The PDK used here is IHP SG13G2 with a modified .lib file: the timing, capacitance and power values were changed, while the .lef, .gds and wire RC files are unchanged. All results below are for the modified .lib, and differ from what the original PDK gives.

[config.mk]
export PLATFORM = ihp-sg13g2
export DESIGN_NAME = npx_frame_scheduler
export DESIGN_NICKNAME = d
export VERILOG_FILES = /design/src/rtl/npx_pkg.sv /design/src/rtl/npx_scale.sv /design/src/rtl/npx_frame_scheduler.sv
export SDC_FILE = /design/constraint.sdc
export NUM_CORES = 1
export LEC_CHECK = 0
export BUFFER_PORTS_ARGS = -buffer_cell sg13g2_buf_2
export CORE_ASPECT_RATIO = 1.5
export CORE_MARGIN = 20
export CORE_UTILIZATION = 45
export DETAILED_ROUTE_END_ITERATION = 16
export LIB_FILES = /design/modified/sg13g2_stdcell_typ_1p20V_25C.lib
export PLACE_DENSITY = 0.67
export SKIP_CTS_REPAIR_TIMING = 1
export SKIP_LAST_GASP = 1
export SLEW_MARGIN = 10
export SYNTH_ARGS = -nofsm -noshare
export SYNTH_HDL_FRONTEND = slang
export SYNTH_SLANG_ARGS = --single-unit
[constraint.sdc]
create_clock -name clk -period 1.8 [get_ports clk]
set_input_delay 0.36 -clock clk [delete_from_list [all_inputs] [get_ports clk]]
set_output_delay 0.36 -clock clk [all_outputs]
set_load 0.005 [all_outputs]
[src/rtl/npx_pkg.sv]
// Shared types and constants for the WS2812B frame scheduler.
package npx_pkg;

   typedef enum logic [1:0] {
      IDLE,
      LOAD,
      SEND,
      LATCH
   } npx_state_t;

   localparam int         NPX_WORD_W    = 24;
   localparam logic [2:0] NPX_MAX_SHIFT = 3'd4;

   // Byte lanes of the serializer word: {B, R, G}
   localparam int NPX_B_LSB = 16;
   localparam int NPX_R_LSB = 8;
   localparam int NPX_G_LSB = 0;

endpackage

[src/rtl/npx_scale.sv]
// Brightness scaling: clamps the shift to NPX_MAX_SHIFT and right-shifts each colour
// component into its byte lane of the pixel word. Purely combinational.
module npx_scale
   import npx_pkg::*;
(
   input  logic [7:0]            r_i,
   input  logic [7:0]            g_i,
   input  logic [7:0]            b_i,
   input  logic [2:0]            shift_i,
   output logic [NPX_WORD_W-1:0] word_o
);

   logic [2:0] shift_clamped;

   always_comb begin
      shift_clamped = (shift_i > NPX_MAX_SHIFT) ? NPX_MAX_SHIFT : shift_i;
      word_o                  = '0;
      word_o[NPX_B_LSB +: 8]  = b_i >> shift_clamped;
      word_o[NPX_R_LSB +: 8]  = r_i >> shift_clamped;
      word_o[NPX_G_LSB +: 8]  = g_i >> shift_clamped;
   end

endmodule

[src/rtl/npx_frame_scheduler.sv]
// Frame-level controller for the WS2812B serializer: triggers, snapshot, per-LED handshake
// and latch gap. Blink gating is compiled in only when NPX_BLINK_EN is defined.
module npx_frame_scheduler
   import npx_pkg::*;
#(
   parameter int NUM_LEDS     = 60,
   parameter int LATCH_CYCLES = 960,
   parameter int FRAME_DIV    = 200000,
   parameter int BLINK_FRAMES = 30
) (
   input  logic                  clk,
   input  logic                  rst,
   input  logic [7:0]            base_r,
   input  logic [7:0]            base_g,
   input  logic [7:0]            base_b,
   input  logic [2:0]            shift,
   input  logic                  blink_en,
   input  logic                  frame_req,
   output logic                  px_valid,
   output logic [NPX_WORD_W-1:0] px_data,
   output logic                  px_last,
   input  logic                  px_ready,
   output logic                  busy,
   output logic                  frame_done,
   output logic [7:0]            frame_cnt
);

   localparam int TICK_W = $clog2(FRAME_DIV + 1);
   localparam int LAT_W  = $clog2(LATCH_CYCLES + 1);
   localparam logic [TICK_W-1:0] TICK_LAST = TICK_W'(FRAME_DIV - 1);
   localparam logic [LAT_W-1:0]  LAT_LAST  = LAT_W'(LATCH_CYCLES - 1);
   localparam logic [7:0]        LED_LAST  = 8'(NUM_LEDS - 1);

   npx_state_t            state_q, state_d;
   logic                  pending_q, pending_d;
   logic [TICK_W-1:0]     tick_q, tick_d;
   logic [LAT_W-1:0]      lat_q, lat_d;
   logic [7:0]            led_idx_q, led_idx_d;
   logic [7:0]            frame_cnt_q, frame_cnt_d;
   logic [NPX_WORD_W-1:0] word_q, word_d;
   logic [NPX_WORD_W-1:0] scaled_word;
   logic                  tick_wrap;
   logic                  trigger;
   logic                  blank;

   npx_scale u_scale (
      .r_i     (base_r),
      .g_i     (base_g),
      .b_i     (base_b),
      .shift_i (shift),
      .word_o  (scaled_word)
   );

   assign tick_wrap = (tick_q == TICK_LAST);
   assign trigger   = frame_req | tick_wrap;
   assign tick_d    = tick_wrap ? '0 : tick_q + 1'b1;
   assign busy      = (state_q != IDLE);
   assign frame_cnt = frame_cnt_q;

   // NOTE: every signal written here gets a default first, so no path leaves one unassigned (no latches).
   always_comb begin
      state_d     = state_q;
      pending_d   = pending_q;
      lat_d       = lat_q;
      led_idx_d   = led_idx_q;
      frame_cnt_d = frame_cnt_q;
      word_d      = word_q;
      px_valid    = 1'b0;
      px_data     = '0;
      px_last     = 1'b0;
      frame_done  = 1'b0;

      // Triggers arriving mid-frame collapse into one deferred frame
      if (trigger && (state_q != IDLE)) pending_d = 1'b1;

      case (state_q)
         IDLE: begin
            if (trigger || pending_q) begin
               state_d   = LOAD;
               pending_d = 1'b0;
               led_idx_d = '0;
            end
         end
         LOAD: begin
            word_d  = blank ? '0 : scaled_word;
            lat_d   = '0;
            state_d = SEND;
         end
         SEND: begin
            px_valid = 1'b1;
            px_data  = word_q;
            px_last  = (led_idx_q == LED_LAST);
            if (px_ready) begin
               if (px_last) state_d = LATCH;
               else         led_idx_d = led_idx_q + 8'd1;
            end
         end
         LATCH: begin
            if (lat_q == LAT_LAST) begin
               frame_done  = 1'b1;
               frame_cnt_d = frame_cnt_q + 8'd1;
               state_d     = IDLE;
            end else begin
               lat_d = lat_q + 1'b1;
            end
         end
         default: state_d = IDLE;
      endcase
   end

   // NOTE: flops are updated with non-blocking assignments so all of them sample pre-edge values.
   always_ff @(posedge clk or posedge rst) begin
      if (rst) begin
         state_q     <= IDLE;
         pending_q   <= 1'b0;
         tick_q      <= '0;
         lat_q       <= '0;
         led_idx_q   <= '0;
         frame_cnt_q <= '0;
         word_q      <= '0;
      end else begin
         state_q     <= state_d;
         pending_q   <= pending_d;
         tick_q      <= tick_d;
         lat_q       <= lat_d;
         led_idx_q   <= led_idx_d;
         frame_cnt_q <= frame_cnt_d;
         word_q      <= word_d;
      end
   end

`ifdef NPX_BLINK_EN
   localparam int BLK_W = $clog2(BLINK_FRAMES + 1);
   localparam logic [BLK_W-1:0] BLK_LAST = BLK_W'(BLINK_FRAMES - 1);

   logic [BLK_W-1:0] blink_cnt_q, blink_cnt_d;
   logic             blink_off_q, blink_off_d;

   // Blink phase advances on every completed frame, whether or not blink is requested
   always_comb begin
      blink_cnt_d = blink_cnt_q;
      blink_off_d = blink_off_q;
      if (frame_done) begin
         if (blink_cnt_q == BLK_LAST) begin
            blink_cnt_d = '0;
            blink_off_d = ~blink_off_q;
         end else begin
            blink_cnt_d = blink_cnt_q + 1'b1;
         end
      end
   end

   always_ff @(posedge clk or posedge rst) begin
      if (rst) begin
         blink_cnt_q <= '0;
         blink_off_q <= 1'b0;
      end else begin
         blink_cnt_q <= blink_cnt_d;
         blink_off_q <= blink_off_d;
      end
   end

   assign blank = blink_en & blink_off_q;
`else
   logic unused_blink;
   assign unused_blink = blink_en & (BLINK_FRAMES > 0);
   assign blank        = 1'b0;
`endif

endmodule

[ihp-sg13g2_excerpts/config.mk]
# From ihp-sg13g2/config.mk (excerpt)
# A value set with ?= is a default, which the design's own settings replace.
export DONT_USE_CELLS += \
sg13g2_lgcp_1 \
sg13g2_sighold \
sg13g2_slgcp_1 \
sg13g2_dfrbp_2
export IO_PLACER_V ?= Metal2
export IO_PLACER_H ?= Metal3
export MIN_ROUTING_LAYER    ?= Metal2
export MAX_ROUTING_LAYER    ?= Metal5
[ihp-sg13g2_excerpts/tech.lef]
# From ihp-sg13g2/lef/sg13g2_tech.lef (excerpt)
LAYER Metal1
  TYPE ROUTING ;
  DIRECTION HORIZONTAL ;
  PITCH 0.42 ;
  WIDTH 0.16 ;
END Metal1
LAYER Metal2
  TYPE ROUTING ;
  DIRECTION VERTICAL ;
  PITCH 0.48 ;
  WIDTH 0.20 ;
END Metal2
LAYER Metal3
  TYPE ROUTING ;
  DIRECTION HORIZONTAL ;
  PITCH 0.42 ;
  WIDTH 0.20 ;
END Metal3
LAYER Metal4
  TYPE ROUTING ;
  DIRECTION VERTICAL ;
  PITCH 0.48 ;
  WIDTH 0.20 ;
END Metal4
LAYER Metal5
  TYPE ROUTING ;
  DIRECTION HORIZONTAL ;
  PITCH 0.42 ;
  WIDTH 0.20 ;
END Metal5
# From ihp-sg13g2/lef/sg13g2_stdcell.lef (excerpt)
SITE CoreSite
  CLASS CORE ;
  SIZE 0.48 BY 3.78 ;
END CoreSite
[ihp-sg13g2_excerpts/setRC.tcl]
# From ihp-sg13g2/setRC.tcl (excerpt)
# kohm/um and pF/um, for estimates until the routed wires are extracted.
set_layer_rc -layer Metal2 -resistance 2.53519E-03 -capacitance 1.69121E-04
set_layer_rc -layer Metal3 -resistance 1.54329E-03 -capacitance 1.82832E-04
set_layer_rc -layer Metal4 -resistance 6.31424E-04 -capacitance 1.66454E-04
set_layer_rc -layer Metal5 -resistance 6.84051E-04 -capacitance 8.57431E-05
set_wire_rc -signal -resistance 2.07259E-03 -capacitance 1.73072E-04
set_wire_rc -clock -resistance 2.48603E-03 -capacitance 1.44812E-04
[ihp-sg13g2_excerpts/modified/cells.lib]
/* modified .lib (not the original values) */
/* Excerpt of the modified library that the flow read. It holds, for a selection of cell families,
   the type with the most instances after synthesis (run 1). It also covers part of the worst setup
   path after layout (run 1). Delay tables are given for some arcs of that path, cut to the rows and
   columns near its slews and loads. The other tables are samples, cut to their first index points.
   Everything else is left out. */
/* /design/modified/sg13g2_stdcell_typ_1p20V_25C.lib (modified) */
library (sg13g2_stdcell_typ_1p20V_25C) {
  delay_model : table_lookup;
  capacitive_load_unit (1,pf);
  leakage_power_unit : "1pW";
  time_unit : "1ns";
  voltage_unit : "1V";
  input_threshold_pct_fall : 50;
  input_threshold_pct_rise : 50;
  nom_voltage : 1.2;
  output_threshold_pct_fall : 50;
  output_threshold_pct_rise : 50;
  slew_lower_threshold_pct_fall : 20;
  slew_lower_threshold_pct_rise : 20;
  slew_upper_threshold_pct_fall : 80;
  slew_upper_threshold_pct_rise : 80;
  power_lut_template (POWER_7x7ds1) {
    variable_1 : input_transition_time;
    variable_2 : total_output_net_capacitance;
  }
  lu_table_template (TIMING_DELAY_7x7ds1) {
    variable_1 : input_net_transition;
    variable_2 : total_output_net_capacitance;
  }
  power_lut_template (passive_POWER_7x1ds1) {
    variable_1 : input_transition_time;
  }
  cell (sg13g2_a21oi_1) {
    area : 9.072;
    cell_leakage_power : 128.214;
    pin (Y) {
      direction : "output";
      function : "!((A1*A2)+B1)";
      timing () {
        related_pin : "A1";
        timing_sense : negative_unate;
        timing_type : combinational;
        cell_rise (TIMING_DELAY_7x7ds1) {
          index_1 ("0.0186, 0.0966");
          index_2 ("0.001, 0.0234, 0.039");
          values ( \
            "0.0361209, 0.137601, 0.206927", \
            "0.0559388, 0.162595, 0.232247" \
          );
        }
      }
    }
    pin (A1) {
      direction : "input";
      capacitance : 0.00289336;
    }
    pin (A2) {
      direction : "input";
      capacitance : 0.00292751;
    }
    pin (B1) {
      direction : "input";
      capacitance : 0.00276316;
    }
  }
  cell (sg13g2_and2_1) {
    area : 9.072;
    cell_leakage_power : 122.473;
    pin (X) {
      direction : "output";
      function : "(A*B)";
      timing () {
        related_pin : "B";
        timing_sense : positive_unate;
        timing_type : combinational;
        cell_rise (TIMING_DELAY_7x7ds1) {
          index_1 ("0.0186, 0.0966");
          index_2 ("0.001, 0.0234");
          values ( \
            "0.0432273, 0.0852213", \
            "0.062087, 0.104563" \
          );
        }
      }
    }
    pin (A) {
      direction : "input";
      capacitance : 0.0031782;
    }
    pin (B) {
      direction : "input";
      capacitance : 0.00317015;
    }
  }
  cell (sg13g2_buf_1) {
    area : 7.2576;
    cell_leakage_power : 80.5314;
    pin (X) {
      direction : "output";
      function : "A";
    }
    pin (A) {
      direction : "input";
      capacitance : 0.00248973;
    }
  }
  cell (sg13g2_buf_2) {
    area : 9.072;
    pin (X) {
      direction : "output";
      function : "A";
      timing () {
        related_pin : "A";
        timing_sense : positive_unate;
        timing_type : combinational;
        cell_rise (TIMING_DELAY_7x7ds1) {
          index_1 ("0.0186, 0.0966, 0.174");
          index_2 ("0.001, 0.0468, 0.078");
          values ( \
            "0.0482187, 0.108534, 0.146172", \
            "0.0804172, 0.141662, 0.179258", \
            "0.10125, 0.163769, 0.201423" \
          );
        }
      }
    }
    pin (A) {
      direction : "input";
      capacitance : 0.00288119;
    }
  }
  cell (sg13g2_dfrbpq_1) {
    area : 48.9888;
    cell_leakage_power : 566.673;
    pin (Q) {
      direction : "output";
      function : "IQ";
      timing () {
        related_pin : "CLK";
        timing_sense : non_unate;
        timing_type : rising_edge;
        cell_rise (TIMING_DELAY_7x7ds1) {
          index_1 ("0.0186, 0.0966");
          index_2 ("0.001, 0.0234");
          values ( \
            "0.0922241, 0.130718", \
            "0.114391, 0.153224" \
          );
        }
      }
    }
    pin (CLK) {
      direction : "input";
      capacitance : 0.0034344;
      internal_power () {
        rise_power (passive_POWER_7x1ds1) {
          index_1 ("0.0186, 0.0966, 0.174");
          values ( \
            "0.0149132, 0.0143917, 0.0144273" \
          );
        }
      }
    }
    pin (D) {
      direction : "input";
      capacitance : 0.00176033;
    }
    pin (RESET_B) {
      direction : "input";
      capacitance : 0.00630746;
    }
    ff (IQ,IQN) {
      clear : "RESET_B'";
      clocked_on : "CLK";
      next_state : "D";
    }
  }
  cell (sg13g2_inv_1) {
    area : 5.4432;
    cell_leakage_power : 65.5233;
    pin (Y) {
      direction : "output";
      function : "!(A)";
      timing () {
        related_pin : "A";
        timing_sense : negative_unate;
        timing_type : combinational;
        cell_fall (TIMING_DELAY_7x7ds1) {
          index_1 ("0.0186, 0.0966");
          index_2 ("0.0234, 0.039, 0.0648");
          values ( \
            "0.0476178, 0.0703613, 0.107927", \
            "0.077781, 0.102618, 0.141016" \
          );
        }
      }
    }
    pin (A) {
      direction : "input";
      capacitance : 0.00318287;
    }
  }
  cell (sg13g2_mux2_1) {
    area : 18.144;
    cell_leakage_power : 204.461;
    pin (X) {
      direction : "output";
      function : "(!S*A0)+(S*A1)";
      timing () {
        related_pin : "A0";
        timing_sense : positive_unate;
        timing_type : combinational;
        cell_rise (TIMING_DELAY_7x7ds1) {
          index_1 ("0.0186, 0.0966, 0.174");
          index_2 ("0.001, 0.0234, 0.039");
          values ( \
            "0.0396589, 0.0751092, 0.0973921", \
            "0.0574862, 0.0931036, 0.115435", \
            "0.0696176, 0.105683, 0.128086" \
          );
        }
      }
      internal_power () {
        related_pin : "S";
        rise_power (POWER_7x7ds1) {
          index_1 ("0.0186, 0.0966, 0.174");
          index_2 ("0.001, 0.0234, 0.039");
          values ( \
            "0.0112552, 0.0117271, 0.0117612", \
            "0.0111419, 0.0115899, 0.0116624", \
            "0.0111032, 0.0114635, 0.0115398" \
          );
        }
      }
    }
    pin (A0) {
      direction : "input";
      capacitance : 0.0025303;
    }
    pin (A1) {
      direction : "input";
      capacitance : 0.002625;
    }
    pin (S) {
      direction : "input";
      capacitance : 0.00459578;
    }
  }
  cell (sg13g2_nand2_1) {
    area : 7.2576;
    cell_leakage_power : 62.5591;
    pin (Y) {
      direction : "output";
      function : "!(A*B)";
      timing () {
        related_pin : "A";
        timing_sense : negative_unate;
        timing_type : combinational;
        cell_rise (TIMING_DELAY_7x7ds1) {
          index_1 ("0.0186, 0.0966, 0.174");
          index_2 ("0.001, 0.0234");
          values ( \
            "0.0127221, 0.0486418", \
            "0.0244751, 0.0725273", \
            "0.0303404, 0.0914525" \
          );
        }
      }
    }
    pin (A) {
      direction : "input";
      capacitance : 0.00314566;
    }
    pin (B) {
      direction : "input";
      capacitance : 0.00324615;
    }
  }
  cell (sg13g2_nor2_1) {
    area : 7.2576;
    cell_leakage_power : 116.922;
    pin (Y) {
      direction : "output";
      function : "!(A+B)";
      timing () {
        related_pin : "A";
        timing_sense : negative_unate;
        timing_type : combinational;
        cell_rise (TIMING_DELAY_7x7ds1) {
          index_1 ("0.0186, 0.0966");
          index_2 ("0.001, 0.0234, 0.039, 0.0648");
          values ( \
            "0.0327194, 0.134875, 0.204903, 0.320486", \
            "0.0511763, 0.159151, 0.229414, 0.345465" \
          );
        }
      }
    }
    pin (A) {
      direction : "input";
      capacitance : 0.00276702;
    }
    pin (B) {
      direction : "input";
      capacitance : 0.00265634;
    }
  }
  cell (sg13g2_o21ai_1) {
    area : 9.072;
    cell_leakage_power : 189.96;
    pin (Y) {
      direction : "output";
      function : "!((A1+A2)*B1)";
      timing () {
        related_pin : "A1";
        timing_sense : negative_unate;
        timing_type : combinational;
        cell_rise (TIMING_DELAY_7x7ds1) {
          index_1 ("0.0186, 0.0966");
          index_2 ("0.001, 0.0234");
          values ( \
            "0.0454522, 0.152066", \
            "0.0648368, 0.174102" \
          );
        }
      }
      internal_power () {
        related_pin : "B1";
        rise_power (POWER_7x7ds1) {
          index_1 ("0.0186, 0.0966");
          index_2 ("0.001, 0.0234, 0.039");
          values ( \
            "0.00239933, 0.00312693, 0.00311613", \
            "0.00218205, 0.00279254, 0.00284775" \
          );
        }
      }
    }
    pin (A1) {
      direction : "input";
      capacitance : 0.00424815;
    }
    pin (A2) {
      direction : "input";
      capacitance : 0.00420916;
    }
    pin (B1) {
      direction : "input";
      capacitance : 0.00404413;
    }
  }
  cell (sg13g2_or2_1) {
    area : 9.072;
    cell_leakage_power : 104.554;
    pin (X) {
      direction : "output";
      function : "(A+B)";
      timing () {
        related_pin : "A";
        timing_sense : positive_unate;
        timing_type : combinational;
        cell_rise (TIMING_DELAY_7x7ds1) {
          index_1 ("0.0186, 0.0966, 0.174");
          index_2 ("0.001, 0.0234");
          values ( \
            "0.035511, 0.0770748", \
            "0.0589242, 0.100818", \
            "0.0740231, 0.116464" \
          );
        }
      }
    }
    pin (A) {
      direction : "input";
      capacitance : 0.00224656;
    }
    pin (B) {
      direction : "input";
      capacitance : 0.00209038;
    }
  }
  cell (sg13g2_xnor2_1) {
    area : 14.5152;
    cell_leakage_power : 161.657;
    pin (Y) {
      direction : "output";
      function : "!(A^B)";
      timing () {
        related_pin : "A";
        timing_sense : non_unate;
        timing_type : combinational;
        cell_rise (TIMING_DELAY_7x7ds1) {
          index_1 ("0.0186, 0.0966");
          index_2 ("0.001, 0.0234");
          values ( \
            "0.0364454, 0.124898", \
            "0.0548983, 0.146451" \
          );
        }
      }
    }
    pin (A) {
      direction : "input";
      capacitance : 0.00511583;
    }
    pin (B) {
      direction : "input";
      capacitance : 0.00463036;
    }
  }
}
The following results are with the modified .lib, not the original.
After elaboration in Yosys (flattened, before gate mapping)

Cells that the tools add are included.

Multipliers: 0
Add/subtract/negate cells: 4
Multiplexer cells: 21
Equal/unequal tests: 12
Magnitude comparators: 1
Divide/modulo/power cells: 0
Shift operators: 3
Reduce and logical (&&, ||, !) cells: 10
Bitwise gates (word level): 1

Operators by type and width:

| kind                                                                  | number |
|---|---|
| 24-bit 2-to-1 mux                                                     | 1 |
| 8-bit 2-to-1 mux                                                      | 3 |
| 8-bit by 3-bit right shift with 8-bit output                          | 3 |
| 10-bit one-hot mux with 2 select lines                                | 1 |
| 18-bit by 1-bit adder with 18-bit output, second input constant       | 1 |
| 18-bit equality test, second input constant                           | 1 |
| 18-bit 2-to-1 mux                                                     | 1 |
| 8-bit by 1-bit adder with 8-bit output, second input constant         | 2 |
| 8-bit one-hot mux with 2 select lines                                 | 1 |
| 2-bit inequality test, second input constant                          | 6 |
| 10-bit by 1-bit adder with 10-bit output, second input constant       | 1 |
| 10-bit equality test, second input constant                           | 1 |
| 10-bit 2-to-1 mux                                                     | 1 |
| 8-bit by 6-bit equality test with 1-bit output, second input constant | 1 |
| 2-bit 2-to-1 mux                                                      | 4 |
| 2-bit one-hot mux with 4 select lines                                 | 1 |
| 4-bit AND reduction                                                   | 2 |
| 1-bit 2-to-1 mux                                                      | 7 |
| 2-bit nonzero test                                                    | 3 |
| 2-bit equality test, second input constant                            | 2 |
| 2-bit AND reduction                                                   | 2 |
| 3-bit greater-than comparator, second input constant                  | 1 |
| 3-bit 2-to-1 mux                                                      | 1 |
| 2-bit by 1-bit equality test with 1-bit output, second input constant | 1 |
| other kinds (4)                                                       | 4 |

Logic and storage cells: 59
Output and inout bits: 36
Bits of input ports: 32
Memory bits (writable): 0
Memories: 0
Bits in read-only memories: 0
Bits in latches: 0
Register bits after elaboration: 71

Longest topological paths before layout

Gate-level depths: netlist (run 1).

Depth after elaboration: 6
Mapped depth: 8
Mapped depth without buffers: 6

Hierarchy

A second synthesis (run 1) with hierarchy kept.

Cell total of the unflattened synthesis: 410
Area total of the unflattened synthesis: 7,255.5 sq um

Modules (own cells, without submodules):

| module              | area each (sq um) | cells each | times used | sequential area each (sq um) |
|---|---|---|---|---|
| npx_frame_scheduler | 6,054.6           | 306        | 1          | 3,478.2 |
| npx_scale           | 1,200.9           | 104        | 1          | 0.0 |

Least setup slack after synthesis (run 1)

Ideal clock, no wire load.

Path type: input to register
Start: input port shift[0]
End: register word_q[0]
Cell stages on the path: 8
Library setup time: 69 ps
Slack: 801 ps
Path buffers: 3
Arrival: 931 ps
Data required time: 1,731 ps
Path through: buf_1 > nand2b_1 > buf_2 > buf_2 > mux2_1 > mux2_1 > mux2_1 > mux2_1

Longest elaborated chain between the ends: 3

Ends and longest elaborated chain:

| what                                           | RTL line                   | text |
|---|---|---|
| from (decl)                                    | npx_frame_scheduler.sv:16  | `input logic [2:0] shift,` |
| 3-bit greater-than comparator                  | npx_scale.sv:16            | `shift_clamped = (shift_i > NPX_MAX_SHIFT) ? NPX_MAX_SHIFT : shift_i;` |
| 3-bit 2-to-1 mux *                             | npx_scale.sv:16            |  |
| 8-bit by 3-bit right shift with 8-bit output * | npx_scale.sv:20            | `word_o[NPX_G_LSB +: 8] = g_i >> shift_clamped;` |
| to (signal assigned)                           | npx_frame_scheduler.sv:128 | `word_q <= word_d;` |
| to (decl)                                      | npx_frame_scheduler.sv:40  | `logic [NPX_WORD_W-1:0] word_q, word_d;` |

Mark *: on every way between the ends. The rest lies on a longest branch, timed or not.
A chain may end at the register's enable or synchronous reset.

Worst setup path after layout (run 1)

Start: register state_q[1]
End: output port px_data[17]

Longest elaborated chain between the ends: 2

Ends and longest elaborated chain:

| what                   | RTL line                   | text |
|---|---|---|
| from (decl)            | npx_frame_scheduler.sv:34  | `npx_state_t state_q, state_d;` |
| from (signal assigned) | npx_frame_scheduler.sv:122 | `state_q <= state_d;` |
| 2-bit equality test    | npx_frame_scheduler.sv:76  | `case (state_q)` |
| 24-bit 2-to-1 mux      | npx_frame_scheduler.sv:76  |  |
| to (decl)              | npx_frame_scheduler.sv:20  | `output logic [NPX_WORD_W-1:0] px_data,` |

Every way passes these cells.

The excerpt's cells in the synthesized netlist (run 1)

Cells by type:

| cell                          | number | area (sq um) |
|---|---|---|
| dfrbpq_1                      | 71     | 3,478.2 |
| mux2_1                        | 67     | 1,215.6 |
| o21ai_1                       | 39     | 353.8 |
| nor2_1                        | 31     | 225.0 |
| and2_1                        | 27     | 244.9 |
| inv_1                         | 27     | 147.0 |
| nand2_1                       | 26     | 188.7 |
| xnor2_1                       | 17     | 246.8 |
| buf_1                         | 16     | 116.1 |
| a21oi_1                       | 12     | 108.9 |
| buf_2                         | 7      | 63.5 |
| or2_1                         | 3      | 27.2 |
| types not in the excerpt (19) | 89     | 1,019.3 |
| all cells                     | 432    | 7,435.0 |

Slew, load and delay along the final worst setup path (run 1)

With extracted wires. A load is pins plus wire; the timer also models wire resistance, so a delay can differ from the table's value at that load.

Path type: register to output
Clock arrival at the launching flip-flop: 0.2584 ns

Arcs:

| cell     | timing arc | transitions  | input wire delay (ns) | input slew (ns) | fanout | load (pF) | cell delay (ns) |
|---|---|---|---|---|---|---|---|
| dfrbpq_1 | CLK to Q   | rise to rise | 0.0000                | 0.0234          | 2      | 0.0067    | 0.1033 |
| inv_1    | A to Y     | rise to fall | 0.0000                | 0.0221          | 8      | 0.0413    | 0.0747 |
| nor2_1   | A to Y     | fall to rise | 0.0009                | 0.0854          | 7      | 0.0321    | 0.1944 |
| buf_1    | A to X     | rise to rise | 0.0001                | 0.2139          | 5      | 0.0256    | 0.1588 |
| buf_1    | A to X     | rise to rise | 0.0007                | 0.0958          | 6      | 0.0236    | 0.1283 |
| and2_1   | B to X     | rise to rise | 0.0002                | 0.0882          | 1      | 0.0040    | 0.0657 |
| buf_2    | A to X     | rise to rise | 0.0000                | 0.0188          | 1      | 0.0106    | 0.0609 |

Arrival: 1.0466 ns
Data required time: 1.4400 ns
Slack: 0.3934 ns

The following results are with the modified .lib, not the original.
==> results of run 1 <==
## per-layer routing
layer   up-vias  track usage, %  part of all wire, %  wire length (microns)
Metal2     1413            18.1                   59                   7520
Metal3       38            8.95                   39                   5050
Metal1     1740               -                    -                      -
Metal5        -               0                    0                      0
Metal4        0          0.0975                  2.2                    283
## worst paths after layout
kind	depth (start not counted)	slack, ns	endpoint	startpoint
worst max-delay path	6	0.39	px_data[17]	state_q[1]$_DFFE_PP0P_
min in group asynchronous	2	0.34	lat_q[3]$_DFFE_PP0P_	rst
worst min register to register	1	0.17	tick_q[5]$_DFF_PP0_	tick_q[5]$_DFF_PP0_
max in group asynchronous	4	0.99	word_q[4]$_DFFE_PP0P_	rst
worst min-delay path	1	0.17	tick_q[5]$_DFF_PP0_	tick_q[5]$_DFF_PP0_
worst max register to register	6	0.77	word_q[7]$_DFFE_PP0P_	state_q[0]$_DFFE_PP0P_
## cells in the mapped netlist (all sizes together)
cell    instances  area, sq um
and2           27          245
or2             3         27.2
xnor2          17          247
nor2           32          236
mux4            1         38.1
a21o            5         63.5
nor2b           5         45.4
inv            27          147
nor4            8          109
nand2b          6         54.4
a221oi          1         14.5
nand3b          1         12.7
a22oi          10          108
xor2            7          102
a21oi          12          109
nand3          19          172
dfrbpq         71         3480
o21ai          39          354
or3             2         25.4
nor3            9         88.9
nand4           6         65.3
nand2          26          189
and3            4         50.8
mux2           67         1220
and4            3         43.5
buf            24          194
## cells in the final DEF (no fill, tap or decap), types with 2 or more instances in the layout
cell type  Yosys  layout
buf_2          7      66
buf_16         0      16
xnor2_1       17      17
a21oi_1       12      12
nor4_1         6       6
xor2_1         7       7
o21ai_1       39      39
buf_1         16      31
nand3_1       19      19
and3_1         4       4
nand2_1       26      26
or2_1          3       3
dfrbpq_1      71      71
a21o_1         5       5
nor4_2         2       2
or3_1          2       2
nand2b_1       6       6
a22oi_1       10      10
nor2b_1        5       5
nor2_1        31      31
nor3_1         8       8
and4_1         3       3
nand4_1        6       6
mux2_1        67      67
and2_1        27      27
inv_1         27      36
## critical path, stage by stage, from the launching register on
cell      delay, ns
dfrbpq_1       0.10
inv_1          0.07
nor2_1         0.19
buf_1          0.16
buf_1          0.13
and2_1         0.07
buf_2          0.06
## where the power goes
part	total (mW)	internal, mW	switching, mW
Clock	2.60	2.01	0.584
Sequential	3.47	3.33	0.139
Combinational	0.991	0.556	0.435
Total	7.06	5.90	1.16
## layout make-up
cell class / instances / area, sq um / area share, %
Clock inverter: 9 / 49.0 / 0.553
Inverter: 27 / 147 / 1.66
Timing Repair Buffer: 97 / 824 / 9.29
Multi-Input combinational cell: 310 / 3620 / 40.8
Clock buffer: 17 / 749 / 8.45
Sequential cell: 71 / 3480 / 39.2
## state kept, by name (all words and copies together) (netlist names)
| name | count |
|---|---|
| state_q | 2 |
| tick_q | 18 |
| led_idx_q | 8 |
| word_q | 24 |
| lat_q | 10 |
| frame_cnt | 8 |
| pending_q | 1 |
## logic make-up (layout without fill, tap and decap cells)
group	after synthesis	count (layout)	synth area share [%]
flip-flops	71	71	46.8
AND/OR/NAND/NOR	151	151	18.4
multiplexers	68	68	16.9
buffers and inverters	51	150	4.59
XOR/XNOR	24	24	4.69
AO/OA/AOI/OAI	67	67	8.73
## through the flow
stage	instances	instance area, sq um
after floorplan	432	7440
after global placement	505	8070
after detailed placement	505	8070
after CTS	531	8860
after global routing	531	8860
final	531	8860
==> flow_metrics.tcl, run 1 <==
set metrics [dict create \
    fin_ws_ns 0.393 \
    io_buffers 66 \
    ant_nets 0 \
    vias 3191 \
    worst_pin_slew_ns 0.318 \
    gp_congestion 0.576 \
    drive_gt1_share_pct 16.4 \
    die_h_microns 197 \
    cts.htree.levels 4 \
    leakage_nw 438 \
    peakVddDrop_mv 5.46 \
    min_path_type "reg2reg" \
    crit_arrival_ns 1.05 \
    maxSlewHeadroom_pct 87.3 \
    yosysSeqAreaShare_pct 46.8 \
    worst_setup_path_end_kind "output port" \
    finalSetupTns_ns 0 \
    worstSetupStartpointType "flop" \
    post-dp-hpwl_mm 10.4 \
    fin_crit_ns 1.41 \
    synth_cell_types 31 \
    core_sq_mm 0.0158 \
    clkTransAtPathRegs_ns 0.02 \
    crit_fanout 8 \
    grt_pass1_vias 3354 \
    maxCapViolCount 0 \
    fp.dieW_microns 145 \
    drv_fanout 1 \
    drtIter0Drc 171 \
    synth_cells 432 \
    fillers 859 \
    cp.required_ns 1.44 \
    cts_root_buf "buf_8" \
    wire_per_inst_microns 24.2 \
    power.density_mw_per_mm2 796 \
    insertion_delay_ns 0.26 \
    grt-ovfl-total 0 \
    start_util_pct 47.0 \
    clock-sinks 71 \
    hold_viol_final 0 \
    fin_worst_skew_ns 0.00540 \
    violations "fanout limit" \
    grt_start_max_net_pins 17 \
    critPathKind "reg2out" \
    period_share_pct 78.1 \
    status "finished with violations" \
    rows 40 \
    cts_made_buffers 17 \
    slew_viol_final 0 \
    ios 68 \
    cts_tree "done" \
    track_usage_pct 6.50 \
    nets 556 \
    cts_buffer_depth 2 \
    finalSetupViolCount 0 \
    diodes 0 \
    max_freq_ghz 0.711 \
    taps 0 \
    final_util_pct 56.0 \
    dieArea_sq_mm 0.0286 \
    antenna_found_initial 0 \
    yosys_warnings 1 \
    firstDrtPassIters 4 \
    area_delta_synth_final_pct 19.2 \
    synth-seq-cells 71 \
    power_mw 7.06 \
    viasPerCell 6.01 \
    dpl_worst_slack_ns 0.629 \
    avgSynthCellArea_sq_um 17.2 \
    hold_slack_ns 0.166 \
    rsz0062_at_grt "false" \
    netlist_area_sq_mm 0.00744 \
    synthesis.nets 464 \
    grt_pass1_wl_mm 21.1 \
    wl_mm 12.9 \
    drcViolationCount 0 \
]
Power figures use the tool's default switching activity.
==> run 2: changes to the inputs <==
clock period = 1.5 ns   (was 1.8 ns; I/O delays follow)
The following results are with the modified .lib, not the original.
==> run 2 against run 1 <==
- non-clock buffer count up 7
- critical endpoint is now px_data[13]
- critical path type unchanged
- sequential share of layout area is 0.28 points lower
- final cell count is 1.3% higher
- the run still ends with fanout limit unresolved
- critical path depth shrank 1
- die area did not move
- combinational power is 22% higher
==> flow_metrics.tcl, run 2 (synthesis results as in run 1) <==
set metrics [dict create \
    status "finished with violations" \
    violations "fanout limit" \
    cts.htree.levels 4 \
    holdCritStartpoint "frame_cnt[7]$_DFFE_PP0P_" \
    finalSetupViolCount 0 \
    fin_worst_skew_ns 0.00611 \
    maxSlewHeadroom_pct 85.9 \
    crit_fanout 8 \
    cp.required_ns 1.20 \
    firstDrtPassIters 4 \
    diodes 0 \
    leakage_nw 436 \
    nets 563 \
    cts_tree "done" \
    max_freq_ghz 0.794 \
    die_h_microns 197 \
    grt_pass1_wl_mm 21.3 \
    drcViolationCount 0 \
    fin_cells 538 \
    rsz0062_at_grt "false" \
    grt_start_max_net_pins 17 \
    peakVddDrop_mv 8.47 \
    crit_buf_inv 3 \
    most-common-layout-cells "dfrbpq_1, buf_2, mux2_1" \
    wl_mm 13.3 \
    place_inst 512 \
    start_util_pct 47.0 \
    whs_path_depth 1 \
    insertion_delay_ns 0.26 \
    slew_viol_final 0 \
    cts_made_buffers 17 \
    gp_congestion 0.574 \
    clkTransAtPathRegs_ns 0.02 \
    grt-ovfl-total 0 \
    finalSetupTns_ns 0 \
    ant_nets 0 \
    ff2ff_path_depth 7 \
    io_buffers 66 \
    cp_top_family "buffers and inverters" \
    drive_gt1_share_pct 16.9 \
    post-dp-hpwl_mm 10.5 \
    worstSetupStartpointType "flop" \
    dieArea_sq_mm 0.0286 \
    antenna_found_initial 0 \
    regMostFlops "word_q" \
    drv_fanout 1 \
    crit_slowest_cell "buf_1" \
    path_cells "inv_1 -> nor2_1 -> buf_1 -> and2_1 -> buf_2" \
    cts_buffer_depth 2 \
    maxCapViolCount 0 \
    rows 40 \
    worst_r2r_endpoint "led_idx_q[7]$_DFFE_PP0P_" \
    hold_viol_final 0 \
    largestRegisters "word_q: 24 flops, tick_q: 18 flops, lat_q: 10 flops" \
    crit_arrival_ns 0.96 \
    slowest_delay_ns 0.19 \
    critPathKind "reg2out" \
    r2r_setup_slack_ns 0.51 \
    worst_setup_path_end_kind "output port" \
    period_share_pct 84.0 \
    drtIter0Drc 150 \
    fin_crit_ns 1.26 \
    hold_end "frame_cnt[7]$_DFFE_PP0P_" \
    track_usage_pct 6.58 \
    timing.rr.start "state_q[0]$_DFFE_PP0P_" \
    clock-sinks 71 \
    area_delta_synth_final_pct 20.1 \
    ios 68 \
    largest_reg_flops 24 \
    layout_commonest_cell "dfrbpq_1" \
    final_util_pct 56.4 \
    cts_root_buf "buf_8" \
    core_sq_mm 0.0158 \
    min_path_type "reg2reg" \
    viasPerCell 6.10 \
    taps 0 \
    vias 3282 \
    power.density_mw_per_mm2 953 \
    fp.dieW_microns 145 \
    grt_pass1_vias 3364 \
    wire_per_inst_microns 24.8 \
    power_mw 8.51 \
    worst_pin_slew_ns 0.353 \
]
[run 2: changes by cell type in the layout (fill, tap and decap cells not counted), sizes merged]
cell | previous run | this run
buf | 114 | 121
[run 2: worst max path at each step]
stage / start / slack (ns) / cells past startpoint / to
floorplan: rst / 0.14 / 1 / frame_cnt[0]$_DFFE_PP0P_
global placement: shift[2] / 0.47 / 7 / word_q[18]$_DFFE_PP0P_
detailed placement: shift[2] / 0.46 / 7 / word_q[18]$_DFFE_PP0P_
CTS: state_q[1]$_DFFE_PP0P_ / 0.20 / 5 / px_data[13]
global route: state_q[1]$_DFFE_PP0P_ / 0.13 / 5 / px_data[13]
finish: state_q[1]$_DFFE_PP0P_ / 0.24 / 5 / px_data[13]
[run 2: report_power, final]
group	internal (mW)	switching, mW
Sequential	4.00	0.171
Combinational	0.673	0.536
Clock	2.41	0.713
Total	7.09	1.42
[run 2: per-stage QoR]
stage | hold WS [ns] | setup slack, ns | instance area [sq um]
floorplan | 0.151 | 0.140 | 7440
global placement | 0.159 | 0.466 | 8130
detailed placement | 0.159 | 0.456 | 8130
CTS | 0.165 | 0.201 | 8930
global route | 0.170 | 0.130 | 8930
finish | 0.162 | 0.241 | 8930
[run 2: area by class of cell]
type,instances,area (sq um)
Clock buffer,17,749
Clock inverter,9,49.0
Fill cell,849,6890
Inverter,27,147
Multi-Input combinational cell,310,3620
Sequential cell,71,3480
Timing Repair Buffer,104,887
[run 2: routing by layer]
| layer | global-route usage, % | routed length (microns) | vias to the layer above |
|---|---|---|---|
| Metal1 | - | - | 1758 |
| Metal2 | 18.3 | 7790 | 1450 |
| Metal3 | 9.18 | 5110 | 74 |
| Metal4 | 0.0162 | 423 | 0 |
| Metal5 | 0 | 0 | - |
==> run 3: changes to the inputs <==
PLACE_DENSITY = 0.7   (was 0.67)
clock period = 1.13 ns   (was 1.5 ns; I/O delays follow)
The following results are with the modified .lib, not the original.
==> run 3 against run 2 <==
- routed wire length shrank 2.4%
- largest cell class unchanged
- register-to-register slack lost 0.31 ns
- non-clock buffer count grew 1
- first-iteration DRC count shrank 32%
- the run still ends with fanout limit unresolved
- clock-buffer cell count is the same
- highest routed layer unchanged
==> flow_metrics.tcl, run 3 (synthesis results as in run 1) <==
set metrics [dict create \
    ios 68 \
    cts_tree "done" \
    whs_path_depth 3 \
    fillers 875 \
    multiInputGateArea_sq_mm 0.00363 \
    critPathKind "reg2out" \
    dpl_worst_slack_ns 0.193 \
    hold_viol_final 0 \
    gp_congestion 0.563 \
    post-dp-hpwl_mm 10.5 \
    period_share_pct 93.6 \
    fin_crit_ns 1.06 \
    clkTransAtPathRegs_ns 0.02 \
    fin_ws_ns 0.0724 \
    regMostFlops "word_q" \
    wl_mm 13.0 \
    die_h_microns 197 \
    worstSetupStartpointType "flop" \
    layout_commonest_cell "buf_2" \
    status "finished with violations" \
    taps 0 \
    clock-sinks 71 \
    max_freq_ghz 0.946 \
    nets 564 \
    rows 40 \
    cp.required_ns 0.90 \
    violations "fanout limit" \
    maxCapViolCount 0 \
    most-common-layout-cells "buf_2, dfrbpq_1, mux2_1" \
    min_path_type "in2reg" \
    cp_top_family "buffers and inverters" \
    fp.dieW_microns 145 \
    finalSetupViolCount 0 \
    drtIter0Drc 102 \
    drcViolationCount 0 \
    grt_start_max_net_pins 17 \
    grt-ovfl-total 0 \
    slew_viol_final 0 \
    leakage_nw 428 \
    cts_buffer_depth 2 \
    ff2ff_path_depth 5 \
    crit_top_cell "buf_2" \
    crit_fanout 8 \
    hold_slack_ns 0.117 \
    rsz0062_at_grt "false" \
    path_cells "inv_1 -> nor2_2 -> buf_2 -> buf_8 -> and2_1 -> buf_2" \
    drv_fanout 1 \
    crit_slowest_cell "dfrbpq_1" \
    firstDrtPassIters 4 \
    grt_pass1_wl_mm 20.4 \
    largest_reg_flops 24 \
    seqCellArea_sq_mm 0.00348 \
    antenna_found_initial 0 \
    peakVddDrop_mv 17.6 \
    crit_buf_inv 4 \
    pwr-share-clk_pct 36.5 \
    final_util_pct 56.8 \
    largestRegisters "word_q: 24 flops, tick_q: 18 flops, lat_q: 10 flops" \
    path_depth 6 \
    p_comb_share_pct 14.7 \
    vias 3247 \
    internal_power_mw 9.47 \
    worst_pin_slew_ns 0.245 \
    core_sq_mm 0.0158 \
    p_seq_share_pct 48.8 \
    fin_worst_skew_ns 0.00387 \
    drive_gt1_share_pct 18.6 \
    start_util_pct 47.0 \
    grt_pass1_vias 3272 \
    slowest_delay_ns 0.14 \
    maxSlewHeadroom_pct 90.2 \
    wire_per_inst_microns 24.1 \
    area_delta_synth_final_pct 20.9 \
    cts_made_buffers 17 \
    swShare_pct 16.5 \
    io_buffers 66 \
    ant_nets 0 \
    crit_arrival_ns 0.83 \
    diodes 0 \
    worst_setup_path_end_kind "output port" \
    power_switching_mw 1.87 \
    dieArea_sq_mm 0.0286 \
    cts_root_buf "buf_8" \
    cts.htree.levels 4 \
    viasPerCell 6.02 \
    track_usage_pct 6.29 \
    power.density_mw_per_mm2 1260 \
    insertion_delay_ns 0.26 \
]
run 3: cell count changes in the layout (fill, tap and decap cells not counted):
| cell | change |
|---|---|
| nor3_1 | -1 |
| inv_1 | -1 |
| inv_2 | +1 |
| nor2_2 | +2 |
| buf_8 | +2 |
| buf_1 | -4 |
| nor2_1 | -2 |
| nor3_2 | +1 |
| buf_2 | +3 |
run 3: worst paths after layout:
kind	start	to	slack, ns
min	base_g[7]	word_q[7]$_DFFE_PP0P_	0.12
min in group asynchronous	rst	lat_q[4]$_DFFE_PP0P_	0.14
max	state_q[1]$_DFFE_PP0P_	px_data[12]	0.07
max in group asynchronous	rst	frame_cnt[2]$_DFFE_PP0P_	0.67
max reg2reg	state_q[0]$_DFFE_PP0P_	word_q[3]$_DFFE_PP0P_	0.20
min reg2reg	tick_q[5]$_DFF_PP0_	tick_q[5]$_DFF_PP0_	0.16
run 3: layout make-up:
cell class / count / area share [%]
Clock buffer: 17 / 8.34
Sequential cell: 71 / 38.7
Timing Repair Buffer: 105 / 10.4
Inverter: 27 / 1.66
Clock inverter: 9 / 0.545
Multi-Input combinational cell: 310 / 40.4
run 3: routing by layer:
| metal | vias up | global-route usage [%] | wire (microns) |
|---|---|---|---|
| Metal1 | 1760 | - | - |
| Metal2 | 1425 | 17.5 | 7580 |
| Metal3 | 62 | 8.59 | 4970 |
| Metal4 | 0 | 0.227 | 448 |
| Metal5 | - | 0 | 0 |
run 3: power by group through the flow:
stage          clock, mW  sequential, mW  combinational, mW
2_1_floorplan          0            5.50               1.10
3_3_place_gp           0            5.54               1.61
3_5_place_dp           0            5.56               1.64
4_1_cts             4.19            5.53               1.65
5_1_grt             4.29            5.57               1.82
6_report            4.14            5.53               1.67
run 3: tightest hold or removal path: stages:
cell	delay [ns]
buf_2	0.07
nand3_1	0.02
o21ai_1	0.03
run 3: stage by stage:
| stage | cell area (sq um) | cells | setup TNS (ns) | power (mW) |
|---|---|---|---|---|
| after floorplan | 7440 | 432 | 0 | 6.60 |
| after detailed placement | 8160 | 513 | 0 | 7.20 |
| after global routing | 8990 | 539 | 0 | 11.7 |
| final | 8990 | 539 | 0 | 11.3 |
| after CTS | 8960 | 539 | -0.496 | 11.4 |
| after global placement | 8160 | 513 | 0 | 7.15 |
